### config.mk
export PLATFORM = asap7
export DESIGN_NAME = wb_initiator_fsm
export DESIGN_NICKNAME = d
export VERILOG_FILES = /design/src/rtl/wb_initiator_fsm.sv
export SDC_FILE = /design/constraint.sdc
export NUM_CORES = 1
export LEC_CHECK = 0
export ABC_CLOCK_PERIOD_IN_PS = 310
export BUFFER_PORTS_ARGS = -buffer_cell BUFx2_ASAP7_75t_R
export CAP_MARGIN = 10
export CELL_PAD_IN_SITES_DETAIL_PLACEMENT = 0
export CELL_PAD_IN_SITES_GLOBAL_PLACEMENT = 1
export CORE_MARGIN = 2
export CORE_UTILIZATION = 40
export CORNER = TC
export CTS_CLUSTER_DIAMETER = 10
export DETAILED_ROUTE_END_ITERATION = 7
export PLACE_DENSITY = 0.83
export SYNTH_ARGS = -nofsm -noshare
export SYNTH_HDL_FRONTEND = slang
export SYNTH_SLANG_ARGS = --single-unit
### constraint.sdc
# times in ps, capacitances in fF
create_clock -name clk -period 310 [get_ports clk]
set_input_delay 62 -clock clk [delete_from_list [all_inputs] [get_ports clk]]
set_output_delay 62 -clock clk [all_outputs]
set_load 1 [all_outputs]
### src/rtl/wb_initiator_fsm.sv
// Wishbone B4 classic single-access initiator: one command in, one cyc/stb cycle on the bus,
// one response out, with an optional bounded wait for ack/err.
module wb_initiator_fsm #(
    parameter int TIMEOUT_CYCLES = 255,
    parameter int CNT_W          = 8
) (
    input  logic        clk,
    input  logic        rst_n,
    input  logic        cmd_valid,
    output logic        cmd_ready,
    input  logic        cmd_we,
    input  logic [31:0] cmd_adr,
    input  logic [31:0] cmd_dat,
    input  logic [3:0]  cmd_sel,
    output logic        rsp_valid,
    input  logic        rsp_ready,
    output logic [31:0] rsp_dat,
    output logic        rsp_err,
    output logic        rsp_timeout,
    output logic        wbm_cyc_o,
    output logic        wbm_stb_o,
    output logic        wbm_we_o,
    output logic [3:0]  wbm_sel_o,
    output logic [31:0] wbm_adr_o,
    output logic [31:0] wbm_dat_o,
    input  logic [31:0] wbm_dat_i,
    input  logic        wbm_ack_i,
    input  logic        wbm_err_i
);

    typedef enum logic [1:0] {IDLE, BUS, RESP} state_t;

    localparam bit               TO_EN    = (TIMEOUT_CYCLES > 0);
    localparam logic [CNT_W-1:0] CNT_LAST = TO_EN ? CNT_W'(TIMEOUT_CYCLES - 1) : '1;

    state_t            state, state_nx;
    logic [CNT_W-1:0]  cnt, cnt_nx;
    logic              cyc_nx, we_nx;
    logic [3:0]        sel_nx;
    logic [31:0]       adr_nx, dat_o_nx;
    logic              rsp_valid_nx, rsp_err_nx, rsp_timeout_nx;
    logic [31:0]       rsp_dat_nx;
    logic              term;

    assign cmd_ready = (state == IDLE);

    always_comb begin
        state_nx       = state;
        cnt_nx         = cnt;
        cyc_nx         = wbm_cyc_o;
        we_nx          = wbm_we_o;
        sel_nx         = wbm_sel_o;
        adr_nx         = wbm_adr_o;
        dat_o_nx       = wbm_dat_o;
        rsp_valid_nx   = rsp_valid;
        rsp_err_nx     = rsp_err;
        rsp_timeout_nx = rsp_timeout;
        rsp_dat_nx     = rsp_dat;
        term           = 1'b0;

        case (state)
            IDLE: begin
                if (cmd_valid) begin
                    cyc_nx   = 1'b1;
                    we_nx    = cmd_we;
                    sel_nx   = cmd_sel;
                    adr_nx   = cmd_adr;
                    dat_o_nx = cmd_we ? cmd_dat : 32'h0;
                    cnt_nx   = '0;
                    state_nx = BUS;
                end
            end
            BUS: begin
                // err has priority over ack; timeout only when the responder is silent
                if (wbm_err_i) begin
                    term           = 1'b1;
                    rsp_err_nx     = 1'b1;
                    rsp_timeout_nx = 1'b0;
                    rsp_dat_nx     = 32'h0;
                end else if (wbm_ack_i) begin
                    term           = 1'b1;
                    rsp_err_nx     = 1'b0;
                    rsp_timeout_nx = 1'b0;
                    rsp_dat_nx     = wbm_we_o ? 32'h0 : wbm_dat_i;
                end else if (TO_EN && (cnt == CNT_LAST)) begin
                    term           = 1'b1;
                    rsp_err_nx     = 1'b1;
                    rsp_timeout_nx = 1'b1;
                    rsp_dat_nx     = 32'h0;
                end else if (cnt != CNT_LAST) begin
                    cnt_nx = cnt + 1'b1;
                end

                if (term) begin
                    cyc_nx       = 1'b0;
                    we_nx        = 1'b0;
                    sel_nx       = 4'h0;
                    adr_nx       = 32'h0;
                    dat_o_nx     = 32'h0;
                    rsp_valid_nx = 1'b1;
                    state_nx     = RESP;
                end
            end
            RESP: begin
                if (rsp_ready) begin
                    rsp_valid_nx = 1'b0;
                    state_nx     = IDLE;
                end
            end
            default: state_nx = IDLE;
        endcase
    end

    always_ff @(posedge clk or negedge rst_n) begin
        if (!rst_n) begin
            state       <= IDLE;
            cnt         <= '0;
            wbm_cyc_o   <= 1'b0;
            wbm_stb_o   <= 1'b0;
            wbm_we_o    <= 1'b0;
            wbm_sel_o   <= 4'h0;
            wbm_adr_o   <= 32'h0;
            wbm_dat_o   <= 32'h0;
            rsp_valid   <= 1'b0;
            rsp_err     <= 1'b0;
            rsp_timeout <= 1'b0;
            rsp_dat     <= 32'h0;
        end else begin
            state       <= state_nx;
            cnt         <= cnt_nx;
            wbm_cyc_o   <= cyc_nx;
            wbm_stb_o   <= cyc_nx;
            wbm_we_o    <= we_nx;
            wbm_sel_o   <= sel_nx;
            wbm_adr_o   <= adr_nx;
            wbm_dat_o   <= dat_o_nx;
            rsp_valid   <= rsp_valid_nx;
            rsp_err     <= rsp_err_nx;
            rsp_timeout <= rsp_timeout_nx;
            rsp_dat     <= rsp_dat_nx;
        end
    end

endmodule

==> results of run 1 <==
==> where the power goes <==
part / internal (W) / switching [W]
clock: 0.000332 / 0.000168
combinational: 0.000391 / 0.000430
sequential: 0.000666 / 0.0000947
==> registers in the layout (all words and copies together) (netlist names) <==
signal,cells
wbm_adr_o,32
wbm_sel_o,4
rsp_err,1
wbm_dat_o,32
wbm_stb_o,1
wbm_we_o,1
cnt,8
rsp_dat,32
rsp_timeout,1
state,2
rsp_valid,1
==> logic make-up (layout without fill, tap and decap cells) <==
| family | Yosys count | after routing | share of synthesized area, % |
|---|---|---|---|
| buffers and inverters | 152 | 433 | 11.28 |
| other | 1 | 115 | 0.06008 |
| and+or+nand+nor | 78 | 78 | 10.23 |
| AOI/OAI and AO/OA | 113 | 113 | 18.33 |
| xor gates and xnor gates | 1 | 1 | 0.2203 |
| DFF | 115 | 115 | 59.88 |
==> Yosys cell counts <==
cell	number	share of area (%)
NAND2x1	3	0.36
OR5x1	2	0.32
OR3x1	4	0.48
AND4x1	2	0.28
OR5x2	1	0.18
BUFx2	29	2.9
OR4x1	2	0.28
OA21x2	1	0.14
AOI21x1	2	0.32
DFFASRHQNx1	115	60
OR2x4	1	0.16
AND2x2	4	0.48
XOR2x2	1	0.22
NOR2x1	41	4.9
AND3x1	11	1.3
AOI22x1	1	0.20
BUFx12f	1	0.36
BUFx3	2	0.24
TIEHIx1	1	0.060
AND5x1	1	0.16
AO221x1	1	0.20
BUFx6f	4	0.80
OR4x2	2	0.32
OA211x2	1	0.16
OR2x2	1	0.12
AO32x1	100	16
NOR2x2	1	0.20
AO21x1	4	0.48
OAI21x1	1	0.16
INVx1	116	7.0
AND5x2	1	0.40
AO211x2	2	0.64
AND2x6	1	0.24
==> area by class of cell <==
type	instances	area share [%]
Tie cell	115	4.824
Clock inverter	2	0.1398
Timing Repair Buffer	288	20.67
Inverter	116	4.866
Multi-Input combinational cell	192	20.09
Clock buffer	27	4.866
Tap cell	98	2.740
Sequential cell	115	41.81
==> worst max-delay path: cells and delay by family, from the launching register on <==
family / cells / cell delay (ps)
buffers and inverters: 2 / 59
flip-flops: 1 / 59
AND/OR/NAND/NOR: 1 / 29
==> repair_timing <==
action,in CTS,in global routing
endpoints found under the setup margin,1,1
gates resized for setup,1,2
hold buffers,32,30
endpoints found under the hold margin,35,30
pin swaps,0,0
setup buffers,2,0
cloned,0,0
==> how the worst min path moves through the flow <==
stage | from | depth (start not counted) | slack [ps] | to
2_1_floorplan | rst_n | 0 | 41 | cnt[0]
3_3_place_gp | rsp_err | 1 | 59 | rsp_err
3_5_place_dp | rsp_err | 1 | 59 | rsp_err
4_1_cts | cmd_dat[26] | 2 | 0.2 | wbm_dat_o[26]
5_1_grt | cmd_adr[0] | 2 | 0.07 | wbm_adr_o[0]
6_report | cmd_adr[1] | 2 | 4 | wbm_adr_o[1]
==> routing by layer <==
metal	share of wire [%]	wire (um)
M2	30	619
M4	10	217
M5	11	224
M7	0	0
M6	0	0
M3	49	1018
==> cell usage in the layout, fill, tap and decap left out, types with 2 or more instances in the layout <==
cell	n
AO211x2	2
NOR2x1	41
OR4x1	2
OR3x1	4
BUFx10	18
DFFASRHQNx1	115
AO21x1	4
INVx3	2
AND3x1	11
AO32x1	100
TIEHIx1	115
BUFx6f	6
AOI21x1	2
OR5x1	2
BUFx3	8
NAND2x1	3
BUFx8	7
AND2x2	4
AND4x1	2
INVx1	116
BUFx2	275
OR4x2	2
==> through the flow <==
stage	hold slack [ps]	std cells	setup WS [ps]
4_1_cts	0.1614	923	3.243
2_1_floorplan	40.84	574	59.78
3_5_place_dp	59.42	860	38.97
6_report	4.434	953	3.128
3_3_place_gp	58.84	860	49.41
5_1_grt	0.07018	953	-2.524
==> PnR_summary.wiki, run 1 <==
{| class="wikitable"
! Metric !! Value
|-
| Outcome || finished, final reports clean
|-
| Highest Clock Rate || 3.259 GHz
|-
| Most congested layer reported by global routing || M3
|-
| Wirelength per Cell || 2.182 um
|-
| Clk buf depth || 2
|-
| Number of vias per cell || 6.598
|-
| TritonCTS sink count || 115
|-
| Path type of the worst min-delay path || input pin to flip-flop
|-
| Fraction of layout instances using a drive strength above 1 || 39.06%
|-
| Worst reg-to-reg path cell count || 5
|-
| Timing startpoint of the critical path || state[1]
|-
| Worst R2R Start || cnt[2]
|-
| Count of input and output buffers || 213
|-
| Mean instance size in the synthesized netlist || 0.1583 um2
|-
| Type of the worst setup path || flip-flop to primary output
|-
| Total I/O pin count || 214
|-
| Synth-to-layout area growth || 43.24%
|-
| Count of different cell masters after synthesis || 33
|-
| Portion of the clock cycle consumed by the worst path in the final layout || 98.99%
|-
| TritonCTS clock tree || done
|-
| Total Power || 0.002081 W
|-
| Post-route ant nets || 0
|-
| M4 Use GR || 2.674%
|-
| Largest stage delay on the critical path || 59 ps
|-
| Overflow left after global routing || 0
|-
| Data arrival time of the worst path || 245 ps
|-
| CP Max Fanout || 37
|-
| Clock-pin slew of the registers on the worst-case setup and hold paths || 13 ps
|-
| Minimum period implied by the final worst setup slack || 306.9 ps
|-
| Dpl hpwl || 1568 um
|-
| Die Width || 17.49 um
|-
| Global-route wire length before repair || 3104 um
|-
| Yosys synthesis warning count || 1
|-
| Reg2Reg Setup Slack || 35 ps
|-
| Via count of the first global-routing pass || 5,820
|-
| Die span in y || 17.49 um
|-
| Post-synthesis sequential element count || 115
|-
| Critical path data required time || 248 ps
|-
| Initial core utilization || 41.09%
|-
| Reg-to-reg critical path endpoint || rsp_dat[16]
|-
| List of cells traversed by the critical path || AND2x2, BUFx6f, BUFx2
|-
| Core Region || 177.2 um2
|-
| Maximum resistive drop on vdd || 4711 uV
|-
| Iteration-0 DRC count of the detailed router || 135
|-
| Number of levels in the clock H-tree || 4
|-
| Crit end category || primary output
|-
| Number of standard-cell rows in the floorplan || 49
|-
| Layout Nets || 952
|-
| Master cell of the clock root buffer || BUFx4
|-
| Number of remaining DRC errors || 0
|-
| Max-Cap Viols || 0
|-
| Number of vias after detailed routing || 6,288
|-
| Post-layout utilization of the core || 58.85%
|-
| Final TNS setup || 0 ps
|-
| Area occupied by multi-input gates || 20.95 um2
|-
| Placed Instance Area || 94.30 um2
|-
| TritonCTS Buffers || 17
|-
| Synth Cell Area || 72.80 um2
|-
| Total iterations of the first detailed-routing run || 4
|-
| Final Hold Vio Count || 0
|-
| Max-slew violations || 0
|-
| Power density over cell area || 19,960 nW/um2
|-
| Pin count of the biggest net entering global routing || 64
|-
| Transition at the pin with the smallest max-transition slack || 148.7 ps
|-
| M2 usage || 14.96%
|-
| Floorplan die area || 305.9 um2
|-
| Leakage power of the design || 69.57 nW
|-
| Fill cells || 885
|-
| CP endpoint || cmd_ready
|-
| Total track usage || 8.082%
|-
| Crit start category || flip-flop
|-
| Insertion delay of the later-clocked pin in the worst-skew pair || 81 ps
|-
| Routability congestion estimate || 0.5709
|-
| Worst setup skew after layout || 4.761 ps
|-
| M3 GRT Util || 16.33%
|-
| Worst slew slack as a fraction of its limit || 53.53%
|-
| Final-report setup violation count || 0
|-
| Final instance area || 104.3 um2
|-
| Sequential element share of the synthesized area || 59.88%
|-
| Count of inserted antenna diode cells || 0
|-
| WL final || 2079 um
|-
| Post-synthesis cell count || 460
|-
| Area taken by flip-flops and latches || 43.59 um2
|-
| Cell with the largest stage delay on the worst path || DFFASRHQNx1
|}
Note: power is estimated with default switching activity, not from simulation.
==> run 2, diff against run 1 <==
--- a/config.mk
+++ b/config.mk
@@ -15,7 +15,8 @@
 export CORNER = TC
 export CTS_CLUSTER_DIAMETER = 10
 export DETAILED_ROUTE_END_ITERATION = 7
-export PLACE_DENSITY = 0.83
+export MAX_ROUTING_LAYER = M5
+export PLACE_DENSITY_LB_ADDON = 0.1
 export SYNTH_ARGS = -nofsm -noshare
 export SYNTH_HDL_FRONTEND = slang
 export SYNTH_SLANG_ARGS = --single-unit
==> run 2 against run 1 <==
Effect of this change: sequential power hardly changed; clock skew increased by 0.17 ps; first-iteration DRC count grew 25%; highest routed layer unchanged; largest cell class unchanged; cell count increased by 3.8%; utilization rose by 1.4 points; setup slack gained 2.5 ps; routed wire length increased by 1.0%; combinational power grew 1%.
==> PnR_summary.wiki, run 2 (same netlist as run 1, synthesis figures left out) <==
{| class="wikitable"
! Metric !! Value
|-
| CP Max Fanout || 61 (was 37)
|-
| WL final || 2100 um (was 2079 um)
|-
| Count of input and output buffers || 213 (unchanged)
|-
| Area occupied by multi-input gates || 20.95 um2 (unchanged)
|-
| Total iterations of the first detailed-routing run || 4 (unchanged)
|-
| Final Hold Vio Count || 0 (unchanged)
|-
| Data arrival time of the worst path || 378 ps (was 245 ps)
|-
| Number of vias after detailed routing || 6,369 (was 6,288)
|-
| Via count of the first global-routing pass || 5,649 (was 5,820)
|-
| Number of levels in the clock H-tree || 4 (unchanged)
|-
| Fraction of layout instances using a drive strength above 1 || 41.53% (was 39.06%)
|-
| Worst reg-to-reg path cell count || 5 (unchanged)
|-
| Highest Clock Rate || 3.285 GHz (was 3.259 GHz)
|-
| Most congested layer reported by global routing || M2 (was M3)
|-
| Count of inserted antenna diode cells || 0 (unchanged)
|-
| Fill cells || 938 (was 885)
|-
| Crit end category || flip-flop (was primary output)
|-
| Maximum resistive drop on vdd || 5426 uV (was 4711 uV)
|-
| M4 Use GR || 3.997% (was 2.674%)
|-
| Portion of the clock cycle consumed by the worst path in the final layout || 98.20% (was 98.99%)
|-
| Total I/O pin count || 214 (unchanged)
|-
| Max-Cap Viols || 0 (unchanged)
|-
| Post-route ant nets || 0 (unchanged)
|-
| Clock-pin slew of the registers on the worst-case setup and hold paths || 13 ps (about the same)
|-
| Power density over cell area || 19,500 nW/um2 (was 19,960 nW/um2)
|-
| Crit start category || flip-flop (unchanged)
|-
| Final TNS setup || 0 ps (unchanged)
|-
| Core Region || 177.2 um2 (unchanged)
|-
| Overflow left after global routing || 0 (unchanged)
|-
| Max-slew violations || 0 (unchanged)
|-
| TritonCTS Buffers || 17 (unchanged)
|-
| Reg2Reg Setup Slack || 6 ps (was 35 ps)
|-
| Reg-to-reg critical path endpoint || rsp_dat[5] (was rsp_dat[16])
|-
| Area taken by flip-flops and latches || 43.59 um2 (unchanged)
|-
| Worst setup skew after layout || 4.934 ps (was 4.761 ps)
|-
| Number of standard-cell rows in the floorplan || 49 (unchanged)
|-
| M2 usage || 17.07% (was 14.96%)
|-
| Routability congestion estimate || 0.5974 (was 0.5709)
|-
| Dpl hpwl || 1528 um (was 1568 um)
|-
| Most common cell after layout, fill and taps aside || BUFx2 (unchanged)
|-
| Path type of the worst min-delay path || input pin to async pin (was input pin to flip-flop)
|-
| Floorplan die area || 305.9 um2 (unchanged)
|-
| Outcome || finished, final reports clean (unchanged)
|-
| Insertion delay of the later-clocked pin in the worst-skew pair || 82 ps (was 81 ps)
|-
| Global-route wire length before repair || 3086 um (was 3104 um)
|-
| Wirelength per Cell || 2.123 um (was 2.182 um)
|-
| Worst slew slack as a fraction of its limit || 54.70% (was 53.53%)
|-
| Total track usage || 10.49% (was 8.082%)
|-
| Number of vias per cell || 6.440 (was 6.598)
|-
| Number of remaining DRC errors || 0 (unchanged)
|-
| Leakage power of the design || 71.82 nW (was 69.57 nW)
|-
| Transition at the pin with the smallest max-transition slack || 144.9 ps (was 148.7 ps)
|-
| Largest registers || rsp_dat (32), wbm_adr_o (32), wbm_dat_o (32) (unchanged)
|-
| Die span in y || 17.49 um (unchanged)
|-
| Type of the worst setup path || flip-flop to flip-flop (was flip-flop to primary output)
|-
| Synth-to-layout area growth || 46.61% (was 43.24%)
|-
| M3 GRT Util || 14.49% (was 16.33%)
|-
| Clk buf depth || 2 (unchanged)
|-
| TritonCTS sink count || 115 (unchanged)
|-
| Total Power || 0.002081 W (about the same)
|-
| Critical path data required time || 384 ps (was 248 ps)
|-
| Initial core utilization || 41.09% (unchanged)
|-
| Minimum period implied by the final worst setup slack || 304.4 ps (was 306.9 ps)
|-
| Layout Nets || 987 (was 952)
|-
| Die Width || 17.49 um (unchanged)
|-
| Pin count of the biggest net entering global routing || 62 (was 64)
|-
| Setup repair after global routing missed its margin || no
|-
| Master cell of the clock root buffer || BUFx4 (unchanged)
|-
| Iteration-0 DRC count of the detailed router || 169 (was 135)
|-
| Leading cell types in the layout, fill and taps excluded || BUFx2 (314), INVx1 (116), DFFASRHQNx1 (115), TIEHIx1 (115), AO32x1 (100) (was BUFx2 (275), INVx1 (116), DFFASRHQNx1 (115), TIEHIx1 (115), AO32x1 (100))
|-
| Final-report setup violation count || 0 (unchanged)
|-
| TritonCTS clock tree || done (unchanged)
|-
| Worst R2R Start || cnt[1] (was cnt[2])
|}
run 2: changes by cell type in the layout (fill, tap and decap cells not counted):
cell / previous run / this run
INVx3: 2 / 0
INVx5: 0 / 1
BUFx8: 7 / 1
BUFx10: 18 / 21
BUFx2: 275 / 314
BUFx3: 8 / 9
run 2: how the worst max path moves through the flow:
stage                        start           to  cells past startpoint
after floorplan             cnt[2]  rsp_dat[29]                      6
after global placement      cnt[2]   rsp_dat[5]                      5
after detailed placement    cnt[2]   rsp_dat[5]                      5
after CTS                 state[1]    cmd_ready                      3
after global routing      state[1]    cmd_ready                      3
final                       cnt[1]   rsp_dat[5]                      5
run 2: power breakdown:
part           internal (W)  switching (W)  leakage (nW)  total (W)
Clock              0.000323       0.000170          7.34   0.000493
Sequential         0.000666      0.0000945          18.0   0.000760
Combinational      0.000399       0.000429          46.5   0.000828
Total               0.00139       0.000694          71.8    0.00208
run 2: routing by layer:
metal	part of all wire, %	vias up	wire [um]
M1	-	2322	-
M4	12	142	249
M5	7.9	0	165
M6	0	0	0
M7	0	-	0
M3	45	516	946
M2	35	3389	738
run 2: critical path, cell delays in order, from the launching register on:
cell and delay [ps]:
DFFASRHQNx1 78, INVx1 28, AND5x2 45, OAI21x1 17, BUFx6f 28, AO32x1 59
run 2: per-stage QoR:
step	instance area [um2]	worst slack (ps)	hold WS (ps)	util, %	cells
after floorplan	77.78	59.78	40.84	-	574
after global placement	94.30	43.67	58.48	53.23	860
after detailed placement	94.30	39.12	59.33	53.23	860
after CTS	102.6	0.2196	0.06309	57.91	933
after global routing	106.7	0.4537	0.03136	60.24	989
final	106.7	5.583	4.590	60.24	989
run 2: what timing repair did:
action | in CTS | in global routing
endpoints found under the hold margin | 58 | 56
hold buffers | 41 | 56
gates resized for setup | 1 | 3
endpoints found under the setup margin | 1 | 1
setup buffers | 2 | 0
run 2: final cells by class:
type,instances,area share [%]
clock buffer,29,4.686
sequential,115,40.85
multi-input combinational,192,19.63
clock inverter,1,0.09563
tie,115,4.713
inverter,116,4.754
tap,98,2.678
timing repair buffer,323,22.60
==> run 3, diff against run 2 <==
--- a/config.mk
+++ b/config.mk
@@ -5,13 +5,13 @@
 export SDC_FILE = /design/constraint.sdc
 export NUM_CORES = 1
 export LEC_CHECK = 0
-export ABC_CLOCK_PERIOD_IN_PS = 310
+export ABC_CLOCK_PERIOD_IN_PS = 260
 export BUFFER_PORTS_ARGS = -buffer_cell BUFx2_ASAP7_75t_R
 export CAP_MARGIN = 10
 export CELL_PAD_IN_SITES_DETAIL_PLACEMENT = 0
 export CELL_PAD_IN_SITES_GLOBAL_PLACEMENT = 1
 export CORE_MARGIN = 2
-export CORE_UTILIZATION = 40
+export CORE_UTILIZATION = 36
 export CORNER = TC
 export CTS_CLUSTER_DIAMETER = 10
 export DETAILED_ROUTE_END_ITERATION = 7
==> constraint.sdc (replaced) <==
# times in ps, capacitances in fF
create_clock -name clk -period 260 [get_ports clk]
set_input_delay 52 -clock clk [delete_from_list [all_inputs] [get_ports clk]]
set_output_delay 52 -clock clk [all_outputs]
set_load 1 [all_outputs]
==> run 3 against run 2 <==
Effect of this change: the flow now finishes with violations (negative setup slack); utilization is 4.3 points lower; flip-flop and latch count stayed put; register-to-register slack worse by 13 ps; count of clock-buffer cells in the layout is 2 lower; sequential share of layout area is 1.6 points lower; hold slack worse by 0.091 ps; routed wire length is 6.0% higher; power is 26% higher; first-iteration DRC count is 48% lower.
==> PnR_summary.wiki, run 3 (same netlist as run 1, synthesis figures left out) <==
{| class="wikitable"
! Metric !! Value
|-
| TritonCTS Buffers || 17 (unchanged)
|-
| Post-layout utilization of the core || 55.95% (was 60.24%)
|-
| Count of input and output buffers || 213 (unchanged)
|-
| Worst R2R Start || cnt[2] (was cnt[1])
|-
| Worst setup skew after layout || 7.014 ps (was 4.934 ps)
|-
| Final-report setup violation count || 23 (was 0)
|-
| Data arrival time of the worst path || 329 ps (was 378 ps)
|-
| Pin count of the biggest net entering global routing || 49 (was 62)
|-
| Worst slew slack as a fraction of its limit || 66.65% (was 54.70%)
|-
| Crit end category || flip-flop (unchanged)
|-
| Leading cell types in the layout, fill and taps excluded || BUFx2 (322), INVx1 (115), DFFASRHQNx1 (115), TIEHIx1 (115), AO32x1 (100) (was BUFx2 (314), INVx1 (116), DFFASRHQNx1 (115), TIEHIx1 (115), AO32x1 (100))
|-
| Total iterations of the first detailed-routing run || 3 (was 4)
|-
| TritonCTS sink count || 115 (unchanged)
|-
| Transition at the pin with the smallest max-transition slack || 106.7 ps (was 144.9 ps)
|-
| Cell count after placement || 873 (was 860)
|-
| Worst reg-to-reg path cell count || 6 (was 5)
|-
| Floorplan die area || 332.0 um2 (was 305.9 um2)
|-
| Final setup slack of the worst path || -7.016 ps (was 5.583 ps)
|-
| Non-filler cells, final || 1,028 (was 989)
|-
| Total buffers and inverters traversed by the critical path || 2 (unchanged)
|-
| Setup repair after global routing missed its margin || yes (was no)
|-
| Number of remaining DRC errors || 0 (unchanged)
|-
| Layout Nets || 1,019 (was 987)
|-
| Routability congestion estimate || 0.5993 (was 0.5974)
|-
| CP top delay family || flip-flops (unchanged)
|-
| Type of the worst setup path || flip-flop to flip-flop (unchanged)
|-
| Number of vias after detailed routing || 6,497 (was 6,369)
|-
| Total track usage || 10.28% (was 10.49%)
|-
| Fraction of layout instances using a drive strength above 1 || 43.83% (was 41.53%)
|-
| Core Region || 198.6 um2 (was 177.2 um2)
|-
| Crit start category || flip-flop (unchanged)
|-
| Insertion delay of the later-clocked pin in the worst-skew pair || 84 ps (was 82 ps)
|-
| Portion of the clock cycle consumed by the worst path in the final layout || 102.7% (was 98.20%)
|-
| Number of levels in the clock H-tree || 4 (unchanged)
|-
| Total Power || 0.002614 W (was 0.002081 W)
|-
| Fraction of power consumed by combinational cells || 41.2% (was 39.8%)
|-
| Failing checks || negative setup slack
|-
| Critical path data required time || 322 ps (was 384 ps)
|-
| Switching power share of the total || 33.14% (was 33.34%)
|-
| Largest stage delay on the critical path || 78 ps (about the same)
|-
| Wirelength per Cell || 2.164 um (was 2.123 um)
|-
| Master cell of the clock root buffer || BUFx4 (unchanged)
|-
| Overflow left after global routing || 0 (unchanged)
|-
| Initial core utilization || 36.65% (was 41.09%)
|-
| Max-slew violations || 0 (unchanged)
|-
| Post-route ant nets || 0 (unchanged)
|-
| Reg power frac || 34.7% (was 36.5%)
|-
| Dpl hpwl || 1577 um (was 1528 um)
|-
| Count of inserted antenna diode cells || 0 (unchanged)
|-
| Number of standard-cell rows in the floorplan || 52 (was 49)
|-
| Max-Cap Viols || 0 (unchanged)
|-
| Via count of the first global-routing pass || 6,101 (was 5,649)
|-
| Synth-to-layout area growth || 52.67% (was 46.61%)
|-
| Highest Clock Rate || 3.745 GHz (was 3.285 GHz)
|-
| Most common cell after layout, fill and taps aside || BUFx2 (unchanged)
|-
| Largest registers || rsp_dat (32), wbm_adr_o (32), wbm_dat_o (32) (unchanged)
|-
| Internal Dissipation || 0.001748 W (was 0.001387 W)
|-
| Power spent charging and discharging nets || 0.0008663 W (was 0.0006938 W)
|-
| Number of cells on the critical path || 6 (was 5)
|-
| CP endpoint || rsp_dat[13] (was rsp_dat[5])
|-
| Total I/O pin count || 214 (unchanged)
|-
| Clock-pin slew of the registers on the worst-case setup and hold paths || 14 ps (was 13 ps)
|-
| Final Hold Vio Count || 0 (unchanged)
|-
| Clk buf depth || 2 (unchanged)
|-
| Power density over cell area || 23,520 nW/um2 (was 19,500 nW/um2)
|-
| Path type of the worst min-delay path || input pin to flip-flop (was input pin to async pin)
|-
| Cell with the largest stage delay on the worst path || DFFASRHQNx1 (unchanged)
|-
| Timing startpoint of the critical path || cnt[2] (was cnt[1])
|-
| Fill cells || 1,161 (was 938)
|-
| Die Width || 18.22 um (was 17.49 um)
|-
| WL final || 2225 um (was 2100 um)
|-
| Reg-to-reg critical path endpoint || rsp_dat[13] (was rsp_dat[5])
|-
| Iteration-0 DRC count of the detailed router || 88 (was 169)
|-
| Minimum period implied by the final worst setup slack || 267.0 ps (was 304.4 ps)
|-
| TritonCTS clock tree || done (unchanged)
|-
| Global-route wire length before repair || 3298 um (was 3086 um)
|-
| Leakage power of the design || 79.22 nW (was 71.82 nW)
|-
| Reg2Reg Setup Slack || -7 ps (was 6 ps)
|-
| Die span in y || 18.22 um (was 17.49 um)
|-
| Proportion of power drawn by the clock network || 24.2% (was 23.7%)
|-
| Maximum resistive drop on vdd || 5816 uV (was 5426 uV)
|-
| Number of vias per cell || 6.320 (was 6.440)
|-
| List of cells traversed by the critical path || NOR2x2, AND5x2, OAI21x1, BUFx6f, BUFx12f, AO32x1 (was INVx1, AND5x2, OAI21x1, BUFx6f, AO32x1)
|-
| Outcome || finished, violations left (was finished, final reports clean)
|-
| Worst slack at placement || -4.105 ps (was 39.12 ps)
|-
| CP Max Fanout || 24 (was 61)
|}
## run 3: final cells by class
type	instances	area, um2	area share, %
Sequential cell	115	43.59	39.22
Timing Repair Buffer	355	27.76	24.98
Multi-Input combinational cell	192	21.08	18.97
Clock buffer	27	5.190	4.670
Inverter	116	5.103	4.591
Tie cell	115	5.030	4.526
Tap cell	104	3.033	2.729
Clock inverter	4	0.3499	0.3148
## run 3: per-stage QoR
step	setup TNS [ps]	hold slack, ps	instance area [um2]
2_1_floorplan	0	30.84	77.78
3_3_place_gp	0	58.62	95.27
3_5_place_dp	-62.57	59.34	95.27
4_1_cts	-5.484	3.503	109.4
5_1_grt	-407.5	-0.00005551	111.1
6_report	-103.0	4.499	111.1
## run 3: power groups by stage
stage          combinational (W)  sequential (W)  clock, W
2_1_floorplan           0.000605        0.000911         0
3_3_place_gp            0.000960        0.000921         0
3_5_place_dp            0.000970        0.000925         0
4_1_cts                  0.00105        0.000911  0.000639
5_1_grt                  0.00114        0.000918  0.000658
6_report                 0.00108        0.000906  0.000632
## run 3: how the worst min path moves through the flow
stage,to,startpoint,depth (start not counted),slack [ps]
2_1_floorplan,cnt[0],rst_n,0,31
4_1_cts,wbm_dat_o[20],cmd_dat[20],3,4
3_5_place_dp,rsp_err,rsp_err,1,59
5_1_grt,wbm_dat_o[10],cmd_dat[10],3,-0.00006
3_3_place_gp,rsp_err,rsp_err,1,59
6_report,wbm_dat_o[2],cmd_dat[2],3,4
## run 3: layer usage
| metal | track usage [%] | wire length (um) |
|---|---|---|
| M2 | 16.61 | 781 |
| M3 | 15.95 | 1070 |
| M4 | 2.665 | 216 |
| M5 | 3.417 | 156 |
| M6 | - | 0 |
| M7 | - | 0 |
## run 3: repair_timing
action                                  CTS  global route
gates resized for setup                  10            21
hold endpoints to repair                133             6
cloned                                    1             2
endpoints found under the setup margin   45           103
setup buffers                             5             7
hold buffers                            104             6
pin swaps                                 1             7
## run 3: worst reg2reg max path, stage by stage, from the launching register on
cell and delay (ps):
DFFASRHQNx1 78, NOR2x2 21, AND5x2 33, OAI21x1 27, BUFx6f 30, BUFx12f 20
AO32x1 38
